==> src/rtl/cache_bus_arbiter_pkg.sv <==
// Shared encodings for the cache bus arbiter: FSM states, grant values and
// the width of the starvation counter.
package cache_bus_arbiter_pkg;

  typedef enum logic [1:0] {
    IDLE = 2'b00,
    ADDR = 2'b01,
    DATA = 2'b11
  } state_t;

  localparam logic GRANT_INST = 1'b0;
  localparam logic GRANT_DATA = 1'b1;

  localparam int STARVE_W = 4;

endpackage

==> src/rtl/cache_bus_arbiter.sv <==
// Merges the instruction- and data-cache sram-like ports onto one bridge port,
// one transaction at a time, data first with bounded instruction starvation.
//
// state | meaning
// IDLE  | no transaction; arbitrate among pending requests
// ADDR  | bus_req high, waiting for the bridge to accept the address
// DATA  | address accepted, waiting for the bridge to return data_ok
module cache_bus_arbiter
  import cache_bus_arbiter_pkg::*;
#(
  parameter int MAX_STARVE = 4
) (
  input  logic        clk,
  input  logic        resetn,

  input  logic        inst_req,
  input  logic        inst_wr,
  input  logic [1:0]  inst_size,
  input  logic [31:0] inst_addr,
  input  logic [31:0] inst_wdata,
  output logic [31:0] inst_rdata,
  output logic        inst_addr_ok,
  output logic        inst_data_ok,

  input  logic        data_req,
  input  logic        data_wr,
  input  logic [1:0]  data_size,
  input  logic [31:0] data_addr,
  input  logic [31:0] data_wdata,
  output logic [31:0] data_rdata,
  output logic        data_addr_ok,
  output logic        data_data_ok,

  output logic        bus_req,
  output logic        bus_wr,
  output logic [1:0]  bus_size,
  output logic [31:0] bus_addr,
  output logic [31:0] bus_wdata,
  input  logic [31:0] bus_rdata,
  input  logic        bus_addr_ok,
  input  logic        bus_data_ok
);

  localparam logic [STARVE_W-1:0] STARVE_LIMIT = STARVE_W'(MAX_STARVE);

  state_t              state;
  logic                grant;
  logic [STARVE_W-1:0] starve_cnt;
  logic                next_grant;
  logic                addr_hit;
  logic                data_hit;

  // Data wins a tie unless instruction has already waited through the limit.
  always_comb begin
    next_grant = GRANT_INST;
    if (data_req && !(inst_req && (starve_cnt == STARVE_LIMIT)))
      next_grant = GRANT_DATA;
  end

  always_ff @(posedge clk or negedge resetn) begin
    if (!resetn) begin
      state      <= IDLE;
      grant      <= GRANT_INST;
      starve_cnt <= '0;
    end else begin
      unique case (state)
        IDLE: begin
          if (inst_req || data_req) begin
            grant <= next_grant;
            state <= ADDR;
            if (next_grant == GRANT_INST)
              starve_cnt <= '0;
            else if (inst_req && (starve_cnt != STARVE_LIMIT))
              starve_cnt <= starve_cnt + 1'b1;
          end
        end
        ADDR: begin
          if (bus_addr_ok)
            state <= bus_data_ok ? IDLE : DATA;
        end
        DATA: begin
          if (bus_data_ok)
            state <= IDLE;
        end
        default: state <= IDLE;
      endcase
    end
  end

  assign bus_req   = (state == ADDR);
  assign bus_wr    = (grant == GRANT_DATA) ? data_wr    : inst_wr;
  assign bus_size  = (grant == GRANT_DATA) ? data_size  : inst_size;
  assign bus_addr  = (grant == GRANT_DATA) ? data_addr  : inst_addr;
  assign bus_wdata = (grant == GRANT_DATA) ? data_wdata : inst_wdata;

  // A data_ok seen in IDLE belongs to nobody and is dropped here.
  assign addr_hit = (state == ADDR) && bus_addr_ok;
  assign data_hit = (addr_hit && bus_data_ok) || ((state == DATA) && bus_data_ok);

  assign inst_addr_ok = addr_hit && (grant == GRANT_INST);
  assign data_addr_ok = addr_hit && (grant == GRANT_DATA);
  assign inst_data_ok = data_hit && (grant == GRANT_INST);
  assign data_data_ok = data_hit && (grant == GRANT_DATA);

  assign inst_rdata = bus_rdata;
  assign data_rdata = bus_rdata;

endmodule

==> config.mk <==
export PLATFORM = asap7
export DESIGN_NAME = cache_bus_arbiter
export DESIGN_NICKNAME = d
export VERILOG_FILES = /design/src/rtl/cache_bus_arbiter_pkg.sv /design/src/rtl/cache_bus_arbiter.sv
export SDC_FILE = /design/constraint.sdc
export NUM_CORES = 1
export LEC_CHECK = 0
export ABC_CLOCK_PERIOD_IN_PS = 195
export CAP_MARGIN = 25
export CORE_MARGIN = 2
export CORE_UTILIZATION = 50
export CORNER = BC
export CTS_BUF_LIST = BUFx2_ASAP7_75t_R
export CTS_CLUSTER_SIZE = 30
export DETAILED_ROUTE_END_ITERATION = 10
export DONT_BUFFER_PORTS = 1
export GPL_TIMING_DRIVEN = 0
export MAX_ROUTING_LAYER = M5
export PLACE_DENSITY = 0.68
export SYNTH_ARGS = -nofsm -noshare
export SYNTH_HDL_FRONTEND = slang
export SYNTH_SLANG_ARGS = --single-unit
==> constraint.sdc <==
# times in ps, capacitances in fF
create_clock -name clk -period 195 [get_ports clk]
set_input_delay 39 -clock clk [delete_from_list [all_inputs] [get_ports clk]]
set_output_delay 39 -clock clk [all_outputs]
set_load 1 [all_outputs]
==> results of run 1 <==
-- synth_stat cells, types with 2 or more instances --
cell and n:
BUFx6f 2, OA211x2 3, INVx1 9, NAND2x1 2
AND4x1 2, BUFx2 75, DFFASRHQNx1 7, AND2x2 71
AND3x1 3, AO21x1 61, AO21x2 11
-- worst reg2reg max path, delay by kind of cell, from the launching register on --
kind             cells  stage delay, ps
AO/OA/AOI/OAI        1              12
AND/OR/NAND/NOR      2              58
flip-flops           1              60
-- path summary, 6_finish.rpt --
kind                          startpoint       endpoint  slack, ps  depth (start not counted)
max                             state[1]   inst_data_ok          5                          3
min                               resetn  starve_cnt[2]          6                          1
max reg2reg                     state[1]  starve_cnt[3]         52                          3
min reg2reg                starve_cnt[2]  starve_cnt[2]         49                          2
max in group asynchronous         resetn       state[0]        176                          1
min in group clk                data_req          grant         16                          1
-- state kept, by name, summed over array words and instances (netlist names) --
| name | cells |
|---|---|
| starve_cnt | 4 |
| state | 2 |
| grant | 1 |
-- metrics by stage --
step	area (um^2)	instances	setup WS, ps	power (mW)	hold slack (ps)
detailed placement	26.1	316	21.6	0.930	22.3
global route	26.7	323	1.28	1.04	5.55
global placement	26.1	316	21.8	0.931	22.3
CTS	26.6	322	1.25	0.991	6.07
finish	26.7	323	5.33	0.989	5.78
floorplan	24.6	266	32.2	0.830	22.1
-- power groups by stage --
stage	clock, mW	sequential, mW	combinational [mW]
2_1_floorplan	0	0.115	0.715
3_3_place_gp	0	0.120	0.811
3_5_place_dp	0	0.120	0.810
4_1_cts	0.0482	0.111	0.831
5_1_grt	0.0505	0.108	0.880
6_report	0.0477	0.106	0.836
-- cell type report --
cell class | instances | area, um^2 | share of cell area [%]
buffer | 77 | 5.82 | 21.8
multi-input combinational | 164 | 15.4 | 57.5
inverter | 10 | 0.452 | 1.69
tie | 7 | 0.306 | 1.15
sequential | 7 | 2.65 | 9.92
tap | 50 | 1.46 | 5.45
clock buffer | 4 | 0.292 | 1.09
timing repair buffer | 4 | 0.394 | 1.47
-- kinds of logic (layout without fill, tap and decap cells) --
kind of cell / Yosys count / in the layout / share of synthesized area [%]
DFF: 7 / 7 / 10.9
AOI/OAI and AO/OA: 78 / 78 / 29.4
buffers and inverters: 88 / 95 / 25.9
and+or+nand+nor: 86 / 86 / 33.6
other: 1 / 7 / 0.180
-- per-layer routing --
metal  GRT usage (%)  vias up
M7                 -        -
M4              13.5      183
M2              16.8     1049
M1                 -      812
M5              12.4        0
M3              17.4      391
M6                 -        0
-- repair_timing --
item,in CTS,in global routing
hold endpoints to repair,7,0
hold buffers,1,0
gates resized for setup,0,1
endpoints found under the setup margin,60,12
setup buffers,1,2
==> metrics, run 1 <==
ys flop type DFFASRHQNx1; drt wl/cell 3.92 um; share of cells above drive strength 1 63.7%; fin nets between 400 and 500; WP data required 156 ps; final core utilization approximately 57%; CP Buf/Inv Count 1; Reg clk slew, reported paths about 12 ps; Sw Share 44.8%; commonest non-fill, non-tap cell in the layout BUFx2; CTS Buffer Depth 2; DRT Wirelength around 1300 um; synthesis-stage register bit count 7; Reg power frac around a tenth; Routability Congestion about 0.66; Psw ~0.44 mW; Vias/cell roughly 7.5; final worst-path cycle share a little over nine tenths; drt first-iter violations 100; Synth area leader AND2x2; cell-internal power approximately 0.55 mW; port bufs 0; Setup TNS 0 ps; post-route ant nets 0; maximum VDD drop 5.60 mV; number of max-cap violations 0; global-route wire length before repair ~1700 um; Pwr Density 37000 mW/mm^2; number of global-route vias before repair roughly 2400; final setup fails 0; Setup CP Type flip-flop to output port; CP max stage delay between 60 and 70 ps; CTS sink count 7; Global Route Usage Sum approximately 15%; wire length on M3 410 um; clk_skew 1.79 ps; I/O pins 308; worst slew pin tran 51.4 ps; die height approximately 11 um; dpl hpwl between 1000 and 1500 um; Combinational Power Share 84.5%; Post-Syn Area per Cell 0.0937 um^2; sequential area share after synthesis a little over a tenth; library cells used by synthesis 25; Async S/R FF share, synth 100%; static leakage 17.1 nW; WL M4 between 300 and 400 um; Area Overhead vs Synth 9.76%; post-synthesis cell area 24.4 um^2; RSZ-0062 raised after global routing no; Tmin final about 190 ps; CTS root buf BUFx2; total CTS buffers 3; GRT overflow 0; 1st-pass router iterations 2; Peak Freq 5270 MHz; Max Slew Vio Count 0; Syn Inst Count between 200 and 300; WP data arrival between 150 and 200 ps; CP max-delay cell DFFASRHQNx1; CTS tree built; M2 Wirelength approximately 300 um; path type of the worst min-delay path primary input to async pin; synth warn 1; final antenna diode count 0; area of the core 46.7 um^2; CP endpoint kind output port; CP startpoint kind flip-flop; Initial Utilization 52.2%; CP delay by family, top flip-flops; worst skew pair latency ~28 ps; vias approximately 2400; layout filler cell count between 200 and 300; critical path cell sequence INVx1 -> OA211x2 -> AND2x2; most frequent cells in the layout BUFx2 (80), AND2x2 (71), AO21x1 (61), AO21x2 (11), INVx1 (9); H-tree Lvls 1; row cnt 25; relative slew slack roughly 84%; synth top area cells AND2x2 (25%), BUFx2 (22%), AO21x1 (22%); endpoints failing hold 0; Die X around 11 um; die area ~120 um^2; top cell type's share of synthesized area 25.5%; Top Metal Used M5; maximum fanout along the worst path 6; largest net degree at the start of global routing 11; Clk pwr share between 4 and 5%; status finished, final reports clean; Residual DRC 0
No activity file was read; power rests on OpenSTA's default activity.
==> run 2: changes to the inputs <==
--- a/config.mk
+++ b/config.mk
@@ -8,7 +8,7 @@
 export ABC_CLOCK_PERIOD_IN_PS = 195
 export CAP_MARGIN = 25
 export CORE_MARGIN = 2
-export CORE_UTILIZATION = 50
+export CORE_UTILIZATION = 40
 export CORNER = BC
 export CTS_BUF_LIST = BUFx2_ASAP7_75t_R
 export CTS_CLUSTER_SIZE = 30
@@ -16,7 +16,6 @@
 export DONT_BUFFER_PORTS = 1
 export GPL_TIMING_DRIVEN = 0
 export MAX_ROUTING_LAYER = M5
-export PLACE_DENSITY = 0.68
 export SYNTH_ARGS = -nofsm -noshare
 export SYNTH_HDL_FRONTEND = slang
 export SYNTH_SLANG_ARGS = --single-unit
==> metrics, run 2 (same netlist as run 1, synthesis figures left out) <==
layout filler cell count 319; drt wl/cell ~3.9 um; Die X 11.8 um; fin nets 446; row cnt 28; Reg clk slew, reported paths roughly 13 ps; Setup CP Type flip-flop to output port; commonest non-fill, non-tap cell in the layout BUFx2; max reg flops 4; Vias/cell approximately 7.3; 1st-pass router iterations 2; Post-Layout Cell Count between 300 and 400; relative slew slack about 84%; CTS Buffer Depth 2; largest net degree at the start of global routing 20; final antenna diode count 0; WL M4 273 um; total CTS buffers 3; share of cells above drive strength 1 approximately 64%; Setup TNS 0 ps; CTS root buf BUFx2; status finished, final reports clean; die height 11.8 um; final worst-path cycle share a little over nine tenths; CTS tree built; maximum VDD drop 3.96 mV; global-route wire length before repair between 1500 and 2000 um; Peak Freq around 5200 MHz; RSZ-0062 raised after global routing yes; worst skew pair latency approximately 29 ps; dpl hpwl around 1200 um; number of max-cap violations 0; CP startpoint kind flip-flop; clk_skew 2.16 ps; WP data arrival between 150 and 200 ps; Area Overhead vs Synth 10.2%; WP data required 156 ps; I/O pins 308; endpoints failing hold 0; Regs by FF count starve_cnt x4, state x2, grant x1; port bufs 0; Reg with most FFs starve_cnt; maximum fanout along the worst path 10; Global Route Usage Sum between 10% and 20%; Final Total Pwr slightly below 1 mW; final setup fails 0; Routability Congestion approximately 0.65; die area 139 um^2; CTS sink count 7; Pwr Density 36900 mW/mm^2; path type of the worst min-delay path primary input to async pin; area of the core between 50 and 60 um^2; Max Slew Vio Count 0; placed cells 322; number of global-route vias before repair about 2400; Tmin final about 190 ps; post-route ant nets 0; H-tree Lvls 1; Initial Utilization roughly two fifths; vias 2415; Residual DRC 0; CP endpoint kind output port; wire length on M3 approximately 420 um; drt first-iter violations 54; DRT Wirelength ~1300 um; M2 Wirelength just over 300 um; static leakage 17.0 nW; worst slew pin tran approximately 52 ps; GRT overflow 0; most frequent cells in the layout BUFx2 (77), AND2x2 (71), AO21x1 (61), AO21x2 (11), INVx1 (9)
-- run 2: metrics by stage --
stage                     hold WS (ps)  util (%)  setup slack (ps)  area [um^2]
after floorplan                   22.1         -              32.2         24.6
after global placement            22.3      45.0              19.4         26.3
after detailed placement          22.3      45.0              18.4         26.3
after CTS                         6.27      45.8              1.52         26.7
after global routing              5.14      46.0            -0.522         26.8
final                             4.89      46.0              4.01         26.8
-- run 2: metal layers --
metal	vias to the layer above	part of all wire, %	track usage [%]
M4	201	21	9.01
M3	365	33	15.8
M5	0	22	11.1
M6	0	0	-
M2	1038	24	14.7
M1	811	-	-
M7	-	0	-
-- run 2: critical path: stages, from the launching register on --
cell and delay, ps:
DFFASRHQNx1 45, BUFx6f 19, BUFx2 22, AND2x2 19, AO21x1 17
-- run 2: repair_timing --
item	CTS	global route
cloned	0	0
resized for setup	0	3
hold buffers	1	0
endpoints found under the setup margin	67	9
setup buffers	2	1
endpoints found under the hold margin	7	0
-- run 2: worst paths after layout --
check	depth (start not counted)	from	slack [ps]	to
setup / recovery	4	grant	4	bus_addr[11]
hold / removal	1	resetn	5	starve_cnt[1]
setup reg to reg	3	state[1]	53	starve_cnt[3]
hold reg to reg	2	starve_cnt[2]	51	starve_cnt[2]
max in group asynchronous	1	resetn	177	state[0]
min in group clk	1	data_req	15	grant
-- run 2: area by class of cell --
class | instances | area, um^2 | share of cell area, %
multi-input combinational | 164 | 15.4 | 57.3
tie | 7 | 0.306 | 1.14
sequential | 7 | 2.65 | 9.89
buffer | 77 | 5.74 | 21.4
clock buffer | 4 | 0.292 | 1.09
timing repair buffer | 4 | 0.394 | 1.47
tap | 56 | 1.63 | 6.08
inverter | 10 | 0.452 | 1.68
-- run 2: report_power, final --
part | leakage (nW) | internal, mW | switching, mW | total [mW]
sequential | 0.779 | 0.0788 | 0.0270 | 0.106
clock | 0.174 | 0.0270 | 0.0221 | 0.0491
combinational | 16.0 | 0.436 | 0.399 | 0.835
total | 17.0 | 0.542 | 0.448 | 0.990
==> run 3: changes to the inputs <==
--- a/config.mk
+++ b/config.mk
@@ -7,6 +7,7 @@
 export LEC_CHECK = 0
 export ABC_CLOCK_PERIOD_IN_PS = 195
 export CAP_MARGIN = 25
+export CORE_ASPECT_RATIO = 0.9
 export CORE_MARGIN = 2
 export CORE_UTILIZATION = 40
 export CORNER = BC
==> metrics, run 3 (same netlist as run 1, synthesis figures left out) <==
worst slew pin tran 51.9 ps; Combinational Power Share 84.9%; critical path cell sequence BUFx6f -> BUFx4f -> AND2x2 -> AO21x1; Regs by FF count starve_cnt x4, state x2, grant x1; H-tree Lvls 1; Initial Utilization roughly 43%; die area between 100 and 150 um^2; Peak Freq 5240 MHz; Setup CP Type flip-flop to output port; max reg flops 4; worst skew pair latency around 28 ps; CP max stage delay a little over 50 ps; CTS Buffer Depth 2; fin nets approximately 450; cell-internal power slightly below 0.6 mW; Max Slew Vio Count 0; Reg with most FFs starve_cnt; Pwr Density about 38000 mW/mm^2; WP data required between 150 and 200 ps; Hold WS 5.91 ps; total CTS buffers 3; Psw approximately 0.45 mW; final core utilization 47.6%; Tmin final about 190 ps; Vias/cell between 7 and 8; CTS tree built; Multi-input gate area around 15 um^2; clk_skew between 1.5 and 2 ps; area of the core 57.2 um^2; CTS root buf BUFx2; static leakage 17.6 nW; global-route wire length before repair ~1700 um; Global Route Usage Sum between 10% and 20%; I/O pins a little over 300; dpl hpwl about 1200 um; status finished, final reports clean; maximum fanout along the worst path 10; Routability Congestion between 0.6 and 0.7; final setup fails 0; row cnt 26; relative slew slack 83.8%; most frequent cells in the layout AND2x2 (71), BUFx2 (69), AO21x1 (61), AO21x2 (11), INVx1 (9); number of global-route vias before repair 2378; drt wl/cell about 3.8 um; commonest non-fill, non-tap cell in the layout AND2x2; Residual DRC 0; final worst-path cycle share between 90% and 100%; Area Overhead vs Synth 11.8%; WP data arrival ~150 ps; Reg clk slew, reported paths about 12 ps; Clk pwr share between 4 and 5%; CP startpoint kind flip-flop; Sw Share around 44%; RSZ-0062 raised after global routing yes; Reg power frac around a tenth; die height about 11 um; 1st-pass router iterations 4; dpl cell area 26.1 um^2; Stages on worst setup path 4; maximum VDD drop 5.18 mV; CP delay by family, top flip-flops; Reg2Reg Depth 3; Die X roughly 12 um; final antenna diode count 0; CTS sink count 7; DRT Wirelength 1250 um; endpoints failing hold 0; drt first-iter violations 30; path type of the worst min-delay path primary input to async pin; vias about 2400; CP endpoint kind output port; share of cells above drive strength 1 63.9%; largest net degree at the start of global routing 11; CP max-delay cell DFFASRHQNx1; layout filler cell count approximately 330; CP Buf/Inv Count 2; number of max-cap violations 0; flip-flop and latch area ~2.7 um^2; design area roughly 27 um^2; GRT overflow 0; port bufs 0; post-route ant nets 0
-- run 3: cell types whose count changed in the layout (fill, tap and decap cells not counted) --
cell	previous run	this run
INVx3	0	1
BUFx4f	0	4
INVx2	1	0
BUFx2	77	69
BUFx6f	2	5
BUFx3	6	8
-- run 3: per-layer routing --
| metal | track usage (%) | vias to the layer above | wire length, um |
|---|---|---|---|
| M2 | 14.2 | 1037 | 281 |
| M4 | 9.98 | 191 | 290 |
| M3 | 15.3 | 372 | 427 |
| M5 | 10.9 | 0 | 251 |
| M1 | - | 813 | - |
| M6 | - | 0 | 0 |
| M7 | - | - | 0 |
-- run 3: area by class of cell --
type	count	area share, %
inverter	10	1.71
buffer	77	22.4
tie	7	1.12
multi-input combinational	164	56.4
sequential	7	9.74
tap	52	5.57
clock buffer	4	1.07
timing repair buffer	5	1.98
-- run 3: power by group through the flow --
stage               registers, mW  clock network (mW)  logic [mW]
finish                      0.108              0.0474       0.875
global route                0.110              0.0506       0.919
CTS                         0.115              0.0476       0.846
detailed placement          0.122                   0       0.815
global placement            0.121                   0       0.817
floorplan                   0.115                   0       0.715
-- run 3: what timing repair did --
| action | 4_1_cts | 5_1_grt |
|---|---|---|
| endpoints found under the hold margin | 7 | 0 |
| gates cloned | 0 | 0 |
| hold buffers | 1 | 0 |
| setup buffers | 2 | 2 |
| pin swaps | 0 | 1 |
| endpoints found under the setup margin | 65 | 56 |
| resized for setup | 6 | 11 |
-- run 3: per-stage QoR --
step	cells	total power, mW	setup slack [ps]	setup TNS, ps
floorplan	266	0.830	32.2	0
global placement	318	0.938	19.7	0
detailed placement	318	0.937	19.2	0
CTS	324	1.01	-1.52	-18.5
global route	326	1.08	-1.56	-6.45
finish	326	1.03	3.99	0
-- run 3: final timing paths --
| path | startpoint | endpoint | slack [ps] |
|---|---|---|---|
| max reg2reg | state[1] | starve_cnt[3] | 52 |
| max | grant | bus_addr[28] | 4 |
| min | resetn | starve_cnt[1] | 6 |
| min reg2reg | starve_cnt[2] | starve_cnt[2] | 49 |
| max in group asynchronous | resetn | state[0] | 176 |
| min in group clk | data_req | grant | 16 |
